$ cat config.mk
export PLATFORM = asap7
export DESIGN_NAME = mem_access_unit
export DESIGN_NICKNAME = d
export VERILOG_FILES = /design/src/rtl/mem_access_unit.sv
export SDC_FILE = /design/constraint.sdc
export NUM_CORES = 1
export LEC_CHECK = 0
export ABC_AREA = 1
export CORE_AREA = 1 1 15.7 15.9
export CORNER = TC
export DETAILED_ROUTE_END_ITERATION = 16
export DIE_AREA = 0 0 16.7 16.9
export DONT_BUFFER_PORTS = 1
export GPL_TIMING_DRIVEN = 1
export REMOVE_ABC_BUFFERS = 1
export SYNTH_ARGS = -nofsm -noshare
export SYNTH_HDL_FRONTEND = slang
export SYNTH_SLANG_ARGS = --single-unit
export TNS_END_PERCENT = 20
$ cat constraint.sdc
# times in ps, capacitances in fF
create_clock -name Clk -period 430 [get_ports Clk]
set_clock_uncertainty 15 [all_clocks]
set_input_delay 86 -clock Clk [delete_from_list [all_inputs] [get_ports Clk]]
set_output_delay 86 -clock Clk [all_outputs]
set_load 3 [all_outputs]
$ cat src/rtl/mem_access_unit.sv
// mem_access_unit: MEM-stage data-memory access unit for the 5-stage MIPS pipeline.
//
// Runs one handshaked word-bus transaction per load/store held in EX/MEM, aligns and
// extends load data into ReadDataFromMem_MEM, and stalls upstream stages while busy.
//
// Optional feature macro: MEM_TIMEOUT_EN (abort a WAIT after TIMEOUT_CYCLES with BusErr_MEM).
//
// Ports:
//   Clk, Reset                 clock (rising edge), asynchronous active-high reset
//   MemRead_MEM, MemWrite_MEM  load / store request (store wins if both set)
//   MemSize_MEM                00 byte, 01 half, 1x word
//   MemSignExt_MEM             sign-extend byte/half loads when set
//   ALUResult_MEM              byte address
//   WriteData_MEM              right-justified store data
//   ReadDataFromMem_MEM        registered aligned/extended load result
//   Stall_MEM                  combinational upstream hold
//   MisalignExc_MEM            combinational misaligned-access pulse
//   BusErr_MEM                 registered timeout pulse (0 without MEM_TIMEOUT_EN)
//   MemReq/MemWe/MemAddr/MemWData/MemBe  registered bus request side
//   MemAck, MemRData           bus completion and read data
module mem_access_unit #(
  parameter int unsigned TIMEOUT_CYCLES = 16
) (
  input  logic        Clk,
  input  logic        Reset,
  input  logic        MemRead_MEM,
  input  logic        MemWrite_MEM,
  input  logic [1:0]  MemSize_MEM,
  input  logic        MemSignExt_MEM,
  input  logic [31:0] ALUResult_MEM,
  input  logic [31:0] WriteData_MEM,
  output logic [31:0] ReadDataFromMem_MEM,
  output logic        Stall_MEM,
  output logic        MisalignExc_MEM,
  output logic        BusErr_MEM,
  output logic        MemReq,
  output logic        MemWe,
  output logic [31:0] MemAddr,
  output logic [31:0] MemWData,
  output logic [3:0]  MemBe,
  input  logic        MemAck,
  input  logic [31:0] MemRData
);

  typedef enum logic [1:0] {StIdle, StWait, StDone} state_e;

  state_e r_state, w_state_next;

  logic        w_op;
  logic        w_misalign;
  logic        w_accept;
  logic        w_timeout;
  logic [3:0]  w_be;
  logic [31:0] w_wdata;
  logic [7:0]  w_byte;
  logic [15:0] w_half;
  logic [31:0] w_load_data;

  // Access attributes latched at accept time; the EX/MEM inputs are frozen anyway,
  // but keeping a private copy makes the extraction independent of upstream behaviour.
  logic        r_is_load;
  logic [1:0]  r_size;
  logic        r_sext;
  logic [1:0]  r_lane;

  logic        r_mem_req;
  logic        r_mem_we;
  logic [31:0] r_mem_addr;
  logic [31:0] r_mem_wdata;
  logic [3:0]  r_mem_be;
  logic [31:0] r_rdata;

  assign w_op = MemRead_MEM | MemWrite_MEM;

  // Bytes are never misaligned; halves need addr[0]=0; words need addr[1:0]=00.
  assign w_misalign = (MemSize_MEM == 2'b00) ? 1'b0 :
                      (MemSize_MEM == 2'b01) ? ALUResult_MEM[0] :
                      (|ALUResult_MEM[1:0]);

  // Store lane steering: replicate the right-justified data across all lanes.
  always_comb begin
    w_be    = 4'b1111;
    w_wdata = WriteData_MEM;
    case (MemSize_MEM)
      2'b00: begin
        w_be    = 4'b0001 << ALUResult_MEM[1:0];
        w_wdata = {4{WriteData_MEM[7:0]}};
      end
      2'b01: begin
        w_be    = ALUResult_MEM[1] ? 4'b1100 : 4'b0011;
        w_wdata = {2{WriteData_MEM[15:0]}};
      end
      default: begin
        w_be    = 4'b1111;
        w_wdata = WriteData_MEM;
      end
    endcase
  end

  // Load lane extraction from the bus word, using the latched access attributes.
  always_comb begin
    w_byte      = MemRData[7:0];
    w_half      = r_lane[1] ? MemRData[31:16] : MemRData[15:0];
    w_load_data = MemRData;
    case (r_lane)
      2'b00:   w_byte = MemRData[7:0];
      2'b01:   w_byte = MemRData[15:8];
      2'b10:   w_byte = MemRData[23:16];
      default: w_byte = MemRData[31:24];
    endcase
    case (r_size)
      2'b00:   w_load_data = {{24{r_sext & w_byte[7]}}, w_byte};
      2'b01:   w_load_data = {{16{r_sext & w_half[15]}}, w_half};
      default: w_load_data = MemRData;
    endcase
  end

`ifdef MEM_TIMEOUT_EN
  localparam int unsigned CntW = (TIMEOUT_CYCLES > 1) ? $clog2(TIMEOUT_CYCLES) : 1;

  logic [CntW-1:0] r_tmo_cnt;
  logic            r_bus_err;

  // Fires in the TIMEOUT_CYCLES-th WAIT cycle; an ack in that same cycle takes precedence.
  assign w_timeout = (r_state == StWait) && !MemAck &&
                     (r_tmo_cnt == CntW'(TIMEOUT_CYCLES - 1));

  always_ff @(posedge Clk or posedge Reset) begin
    if (Reset) begin
      r_tmo_cnt <= '0;
      r_bus_err <= 1'b0;
    end else begin
      r_bus_err <= w_timeout;
      if (w_accept) begin
        r_tmo_cnt <= '0;
      end else if (r_state == StWait) begin
        r_tmo_cnt <= r_tmo_cnt + 1'b1;
      end
    end
  end

  assign BusErr_MEM = r_bus_err;
`else
  logic w_unused_tmo;

  assign w_unused_tmo = ^TIMEOUT_CYCLES;
  assign w_timeout    = 1'b0;
  assign BusErr_MEM   = 1'b0;
`endif

  always_ff @(posedge Clk or posedge Reset) begin
    if (Reset) begin
      r_state <= StIdle;
    end else begin
      r_state <= w_state_next;
    end
  end

  always_comb begin
    w_state_next    = r_state;
    Stall_MEM       = 1'b0;
    MisalignExc_MEM = 1'b0;
    w_accept        = 1'b0;
    case (r_state)
      StIdle: begin
        if (w_op) begin
          if (w_misalign) begin
            MisalignExc_MEM = 1'b1;
          end else begin
            w_accept     = 1'b1;
            Stall_MEM    = 1'b1;
            w_state_next = StWait;
          end
        end
      end
      StWait: begin
        Stall_MEM = 1'b1;
        if (MemAck || w_timeout) begin
          w_state_next = StDone;
        end
      end
      // Stall is released here so MEM/WB captures the result; no new op is taken.
      StDone:  w_state_next = StIdle;
      default: w_state_next = StIdle;
    endcase
  end

  always_ff @(posedge Clk or posedge Reset) begin
    if (Reset) begin
      r_mem_req   <= 1'b0;
      r_mem_we    <= 1'b0;
      r_mem_addr  <= '0;
      r_mem_wdata <= '0;
      r_mem_be    <= 4'b0000;
      r_rdata     <= '0;
      r_is_load   <= 1'b0;
      r_size      <= 2'b00;
      r_sext      <= 1'b0;
      r_lane      <= 2'b00;
    end else begin
      if (w_accept) begin
        r_mem_req   <= 1'b1;
        r_mem_we    <= MemWrite_MEM;
        r_mem_addr  <= {ALUResult_MEM[31:2], 2'b00};
        r_mem_wdata <= w_wdata;
        r_mem_be    <= w_be;
        r_is_load   <= ~MemWrite_MEM;
        r_size      <= MemSize_MEM;
        r_sext      <= MemSignExt_MEM;
        r_lane      <= ALUResult_MEM[1:0];
      end else if (MisalignExc_MEM) begin
        r_rdata <= '0;
      end

      if ((r_state == StWait) && MemAck) begin
        r_mem_req <= 1'b0;
        r_rdata   <= r_is_load ? w_load_data : 32'h0;
      end else if (w_timeout) begin
        r_mem_req <= 1'b0;
        r_rdata   <= '0;
      end
    end
  end

  assign MemReq              = r_mem_req;
  assign MemWe               = r_mem_we;
  assign MemAddr             = r_mem_addr;
  assign MemWData            = r_mem_wdata;
  assign MemBe               = r_mem_be;
  assign ReadDataFromMem_MEM = r_rdata;

endmodule

## Word level (Yosys, flattened, before mapping)

Index checks and enable logic that the tools add are counted.

- Register bits after elaboration: 108
- Latch bits: 0
- RAM bits: 0
- Bits in read-only memories: 0
- Input port bits: 104
- Output and inout bits: 105
- Logic and storage cells: 60
- Memories: 0

- Add/subtract/negate cells: 0
- Multiply operators: 0
- Div/mod/pow operators: 0
- Magnitude comparators: 0
- Eq/ne operators: 9
- Shifts and indexed selects: 1
- Mux-type cells: 25
- Bitwise operators: 4
- Reduce and logical (&&, ||, !) cells: 10

Operator list:

| kind | number |
|---|---|
| 32-bit 2-to-1 mux | 4 |
| 32-bit case mux with 2 select lines | 2 |
| 8-bit case mux with 3 select lines | 1 |
| 16-bit 2-to-1 mux | 1 |
| 1-bit 2-to-1 mux | 10 |
| 2-bit by 1-bit == test with 1-bit output, second input constant | 4 |
| 2-bit logical NOT | 4 |
| 4-bit case mux with 2 select lines | 1 |
| 2-bit 2-to-1 mux | 3 |
| 2-bit != test, second input constant | 3 |
| 4-bit 2-to-1 mux | 1 |
| 2-bit case mux with 2 select lines | 1 |
| 2-bit nonzero test | 2 |
| 1-bit by 2-bit left shift with 4-bit output, first input constant | 1 |
| 3-bit AND reduction | 1 |
| 1-bit bitwise AND | 2 |
| 2-bit == test, second input constant | 1 |
| 2-bit by 1-bit != test with 1-bit output, second input constant | 1 |
| 1-bit case mux with 2 select lines | 1 |
| 2-bit AND reduction | 1 |
| 2-bit OR reduction | 1 |
| 1-bit logical AND | 1 |
| 1-bit NOT | 1 |
| 1-bit bitwise OR | 1 |

## Logic depth before layout (Yosys ltp)

Gate-level depths: netlist of run 1.

- Word-level depth: 9
- Depth in mapped cells: 9
- Gate-level depth less buffers: 7

## Worst setup path before layout of run 1

Ideal clock, no wire load.

- Path type: input to output
- From: input MemSize_MEM[1]
- To: output Stall_MEM
- Arrival: 252.8 ps
- Required time: 329.0 ps
- Path slack: 76.2 ps
- Cell stages on the path: 8
- Buffers on the path: 3
- Path through: BUFx6f -> INVx2 -> NAND2x1 -> AO22x2 -> NOR2x2 -> BUFx12f -> BUFx6f -> AO21x1

- Word-level cells in the longest chain between the ends: 6
- Elaborated cells between the ends (all ways): 7
- Those cells by class: eq/ne (1); mux (5); reduce/logical (1)

RTL lines:

| what | RTL line | RTL |
|---|---|---|
| start: declaration | 28 | `input logic [1:0] MemSize_MEM,` |
| 2-bit by 1-bit == test with 1-bit output | 77 | `(MemSize_MEM == 2'b01) ? ALUResult_MEM[0] :` |
| 1-bit 2-to-1 mux | 77 |  |
| 1-bit 2-to-1 mux * | 76 | `assign w_misalign = (MemSize_MEM == 2'b00) ? 1'b0 :` |
| 1-bit 2-to-1 mux * | 167 | `if (w_misalign) begin` |
| 1-bit 2-to-1 mux * | 166 | `if (w_op) begin` |
| 1-bit case mux with 2 select lines * | 164 | `case (r_state)` |
| end: declaration | 33 | `output logic Stall_MEM,` |

Every way passes the cells marked *; elsewhere a longest branch is shown, timed or not.

## Worst setup path in the final report of run 1

- From: register r_state[0]
- To: output Stall_MEM

- Word-level cells in the longest chain between the ends: 2
- Elaborated cells between the ends (all ways): 3
- Those cells by class: eq/ne (1); mux (1); reduce/logical (1)

RTL lines:

| what | RTL line | RTL |
|---|---|---|
| start: declaration | 47 | `state_e r_state, w_state_next;` |
| start signal: assignment | 153 | `r_state <= StIdle;` |
| start signal: assignment | 155 | `r_state <= w_state_next;` |
| 2-bit by 1-bit == test with 1-bit output or 2-bit logical NOT (tied branches) | 164 |  |
| 1-bit case mux with 2 select lines * | 164 |  |

Marks and branches as above.

==> results of run 1 <==
final cells by class:
cell class                 instances  area, µm²
clock buffer                      11       1.30
clock inverter                     4      0.394
fill                            1150        113
inverter                         159       7.04
multi-input combinational        386       38.8
sequential                       108       40.9
tap                              108       3.15
tie                              111       4.86
timing repair buffer              47       3.85
worst max-delay path, stage by stage (launching register included):
cell and delay [ps]:
DFFASRHQNx1 77, OA211x2 57, INVx2 28, NOR2x2 25, AO21x1 38
sequential cells by signal, indices dropped and copies added, names as in the netlist, 2 cells and up:
| register | count |
|---|---|
| r_state | 2 |
| r_size | 2 |
| r_lane | 2 |
| MemBe | 4 |
| MemAddr | 30 |
| MemWData | 32 |
| ReadDataFromMem_MEM | 32 |
stage by stage:
stage | area (µm²) | TNS (ps)
floorplan | 91.6 | -7387
global placement | 96.1 | 0
detailed placement | 96.1 | 0
CTS | 99.7 | 0
global route | 100 | 0
finish | 100 | 0
kinds of logic (layout without fill, tap and decap cells):
logic type,Yosys count,count (layout),synth area share (%)
other cells,2,111,0.0956
flops,108,108,44.7
compound gates,206,206,25.0
buf+inv,204,221,12.8
simple gates,180,180,17.3
worst paths after layout:
| check | from | slack, ps | endpoint | cells past startpoint |
|---|---|---|---|---|
| worst min register to register | MemAddr[18] | 39 | MemAddr[18] | 1 |
| worst max register to register | r_size[1] | 75 | ReadDataFromMem_MEM[20] | 6 |
| max in group asynchronous | Reset | 271 | MemWData[10] | 2 |
| worst max-delay path | r_state[0] | 32 | Stall_MEM | 4 |
| min in group Clk | MemRData[19] | 9 | ReadDataFromMem_MEM[3] | 2 |
| worst min-delay path | Reset | -0.2 | MemAddr[20] | 1 |
report_power, final:
part           switching [W]  internal (W)
Sequential         0.0000599      0.000402
Clock               0.000101     0.0000610
Combinational       0.000390      0.000165
layout by cell type, fill, tap and decap left out, types with 21 or more instances in the layout:
cell type,Yosys,layout
NOR2x1,27,27
INVx1,156,154
OR3x1,26,26
DFFASRHQNx1,108,108
AO21x1,21,21
AOI21x1,43,43
BUFx2,20,34
OA21x2,42,42
OAI21x1,86,86
NAND2x1,107,107
TIEHIx1,1,108
metal layers:
metal | GRT usage (%) | up-vias | wire [µm]
M2 | 17.4 | 3259 | 702
M1 | - | 2279 | -
M5 | 2.91 | 0 | 106
M3 | 15.9 | 398 | 878
M6 | 0 | 0 | 0
M4 | 5.46 | 112 | 279
M7 | 0 | - | 0
repair_timing:
action	4_1_cts	5_1_grt
hold buffers	26	8
endpoints found under the hold margin	26	8
resized for setup	0	1
endpoints found under the setup margin	0	1
==> results.yml, run 1 <==
clock_network:
  cts_tree: "done"
  root_buffer: "BUFx4"
  postCtsSetupRepairBufs: 0
  cts-buffers-inserted: 9
  clk_pin_slew_ps: 33
  cts-htree-levels: 3
  clock_latency_ps: 69
  cts_sinks: 108
  cts_max_path_buffers: 2
yosys:
  ys.flop_type: "DFFASRHQNx1"
  synth_top_cell_area_share_pct: 44.7
  netlist_instances: 700
  netlist_top_cells_count: "INVx1, DFFASRHQNx1, NAND2x1"
  synth_warnings: 1
  yosysMostFrequentCell: "INVx1"
  synthArstFlopShare_pct: 100
  ys_seq_area_share_pct: 44.7
  ys_top_cells_by_area: "DFFASRHQNx1, OAI21x1, NAND2x1, INVx1, AOI21x1"
  yosys.area.top_type: "DFFASRHQNx1"
  synth_cell_types: 27
  synth_area_per_cell_um2: 0.131
  syn_area_um2: 91.5
  synth-seq-cells: 108
power_and_ir_drop:
  power_density_nw_per_um2: 11800
  ir_drop_mv: 2.24
  p_leak_nw: 62.4
  power_w: 0.00118
critical_path:
  arrival_ps: 297
  crit_path_end_kind: "output pin"
  crit_required_ps: 329
  startpoint_type: "register"
  path_max_fanout: 11
  path_class: "register to output pin"
placed_design:
  hpwlAfterDp_um: 1530
  routabilityCongestion: 0.569
  io_buffers: 0
  place_inst: 885
  place_ws_ps: 70.8
timing:
  period_share_pct: 92.6
  finalWorstSetupSlack_ps: 31.9
  rsz0062_at_grt: "no"
  relSlewSlack_pct: 44.1
  worstMarginPinSlew_ps: 179
  hold_viol: 1
  holdWs_ps: -0.205
  final_max_slew_viol_count: 0
  setup_violations: 0
  post-route-min-period_ps: 398
  max_freq_mhz: 2510
global_route:
  grt_pass1_vias: 5919
  grt_max_degree: 60
  overflow: 0
  grt_usage_pct: 8.43
  grt_pass1_wl_um: 3040
final_layout:
  diodes: 0
  final_layout_size_suffix_gt1_share_pct: 16.7
  area_growth_pct: 9.62
  final_util_pct: 47.0
  instances_no_fill: 934
  layout.nets: 926
die:
  die_area_um2: 282
  die_w_um: 16.7
  num_rows: 54
  design.core.area_um2: 213
  die_y_um: 16.9
  io_pins: 209
  start_util_pct: 42.9
drt:
  ant_nets: 0
  first_iter_violations: 139
  routed_via_density: 6.48
  drtPass1Iterations: 4
  num_vias: 6048
  drc_errors: 0
  wl_per_cell_um: 2.10
  routed_wl_um: 1970
job:
  cap_violations: 0
hold_path:
  hp-class: "input port to asynchronous set/reset pin"
run_status:
  status: "complete, but fails checks"
  violations: "hold timing"
Power figures use the tool's default switching activity.
==> run 2, diff against run 1 <==
--- a/config.mk
+++ b/config.mk
@@ -10,2 +10,3 @@
 export CORNER = TC
+export CTS_CLUSTER_SIZE = 20
 export DETAILED_ROUTE_END_ITERATION = 16
--- a/constraint.sdc
+++ b/constraint.sdc
@@ -5,2 +5,2 @@
 set_output_delay 86 -clock Clk [all_outputs]
-set_load 3 [all_outputs]
+set_load 10 [all_outputs]
==> results.yml, run 2 (synthesis gave the netlist of run 1 again) <==
run_status:
  status: "completed"
drt:
  m3_length_um: 916
  ant_nets: 0
  first_iter_violations: 95
  wl_m2_um: 705
  drc_errors: 0
  wl_per_cell_um: 2.12
  routed_via_density: 6.54
  routed_wl_um: 1980
  route.m4.wl_um: 252
  drtPass1Iterations: 4
  num_vias: 6126
clock_network:
  root_buffer: "BUFx4"
  cts-htree-levels: 3
  cts_max_path_buffers: 2
  cts_sinks: 108
  cts-buffers-inserted: 9
  clk_pin_slew_ps: 33
  clock_latency_ps: 68
  cts_tree: "done"
  postCtsSetupRepairBufs: 0
power_and_ir_drop:
  p_leak_nw: 62.6
  power_density_nw_per_um2: 14300
  ir_drop_mv: 3.18
  power_w: 0.00144
hold_path:
  hp-class: "input port to register"
  hold_start: "MemRData[19]"
critical_path:
  critPathLaunch: "r_state[0]"
  cpPeakStageDelay_ps: 76
  startpoint_type: "register"
  arrival_ps: 309
  crit_path_end_kind: "output pin"
  path_class: "register to output pin"
  crit_required_ps: 329
  rr_startpoint: "r_state[0]"
  slowest_stage: "DFFASRHQNx1"
  path_max_fanout: 11
  crit_chain: "OA211x2 -> INVx2 -> NOR2x2 -> AO21x1 -> BUFx6f"
die:
  io_pins: 209
  die_w_um: 16.7
  num_rows: 54
  design.core.area_um2: 213
  die_y_um: 16.9
  start_util_pct: 42.9
  die_area_um2: 282
final_layout:
  diodes: 0
  final_layout_size_suffix_gt1_share_pct: 17.0
  final_common_cell: "INVx1"
  instances_no_fill: 937
  final_cell_mix: "INVx1, DFFASRHQNx1, TIEHIx1"
  fillCellCount: 1173
  final-seq-area_um2: 40.9
  area_growth_pct: 10.0
  multi_input_area_um2: 38.8
  layout.nets: 929
timing:
  worstMarginPinSlew_ps: 198
  hold_viol: 0
  setup_violations: 0
  max_freq_mhz: 2440
  rsz0062_at_grt: "no"
  post-route-min-period_ps: 410
  relSlewSlack_pct: 38.1
  final_max_slew_viol_count: 0
  period_share_pct: 95.4
global_route:
  grt_pass1_wl_um: 3110
  grt_pass1_vias: 6085
  grt_usage_pct: 8.63
  grt_max_degree: 77
  overflow: 0
placed_design:
  io_buffers: 0
  hpwlAfterDp_um: 1530
  routabilityCongestion: 0.566
  place_inst: 888
job:
  cap_violations: 0
## run 2: changes by cell type in the layout (fill, tap and decap cells not counted)
| cell | delta |
|---|---|
| INVx5 | +2 |
| BUFx3 | +3 |
| BUFx8 | -1 |
| CKINVDCx5p33 | +1 |
| BUFx6f | -1 |
| INVx6 | -1 |
## run 2: path summary, 6_finish.rpt
check	end	slack [ps]	depth (start not counted)
setup / recovery	Stall_MEM	20	5
hold / removal	ReadDataFromMem_MEM[3]	7	2
setup reg to reg	MemWData[15]	64	6
hold reg to reg	MemAddr[6]	40	1
max in group asynchronous	MemWData[7]	283	2
min in group asynchronous	MemAddr[14]	15	1
## run 2: cell type report
cell class / count / share of cell area [%]
flip-flops and latches: 108 / 40.7
clock inverters: 6 / 0.797
inverters: 159 / 6.99
well taps: 108 / 3.13
clock buffers: 9 / 0.912
tie cells: 111 / 4.82
repair buffers: 50 / 4.14
multi-input cells: 386 / 38.5
## run 2: metrics by stage
step                cell area, µm²  util [%]  setup slack (ps)  setup TNS (ps)  hold WS (ps)
floorplan                     91.6         -              -192           -7415          39.7
global placement              96.5      45.2              65.9               0          41.2
detailed placement            96.5      45.2              60.0               0          41.6
CTS                            101      47.1              16.2               0         0.368
global route                   101      47.2              4.54               0          2.73
finish                         101      47.2              20.0               0          6.77
## run 2: per-layer routing
layer / part of all wire (%) / global-route usage, %
M7: 0 / 0
M6: 0 / 0
M5: 5.5 / 3.34
M4: 13 / 4.98
M3: 46 / 16.6
M2: 36 / 17.7
## run 2: what timing repair did
action                                  CTS  global route
endpoints found under the setup margin    1             0
endpoints found under the hold margin    32             2
resized for setup                         1             0
hold buffers                             32             2
## run 2: worst max-delay path: cells and delay by family, from the launching register on
kind | cells | cell delay [ps]
AO/OA/AOI/OAI | 2 | 85
flip-flops | 1 | 76
buffers and inverters | 2 | 52
AND/OR/NAND/NOR | 1 | 25
## run 2: power by group
group	switching [W]	internal, W	leakage (nW)
clock	0.000107	0.0000468	1.80
combinational	0.000656	0.000170	42.6
sequential	0.0000597	0.000402	18.1
total	0.000823	0.000619	62.6
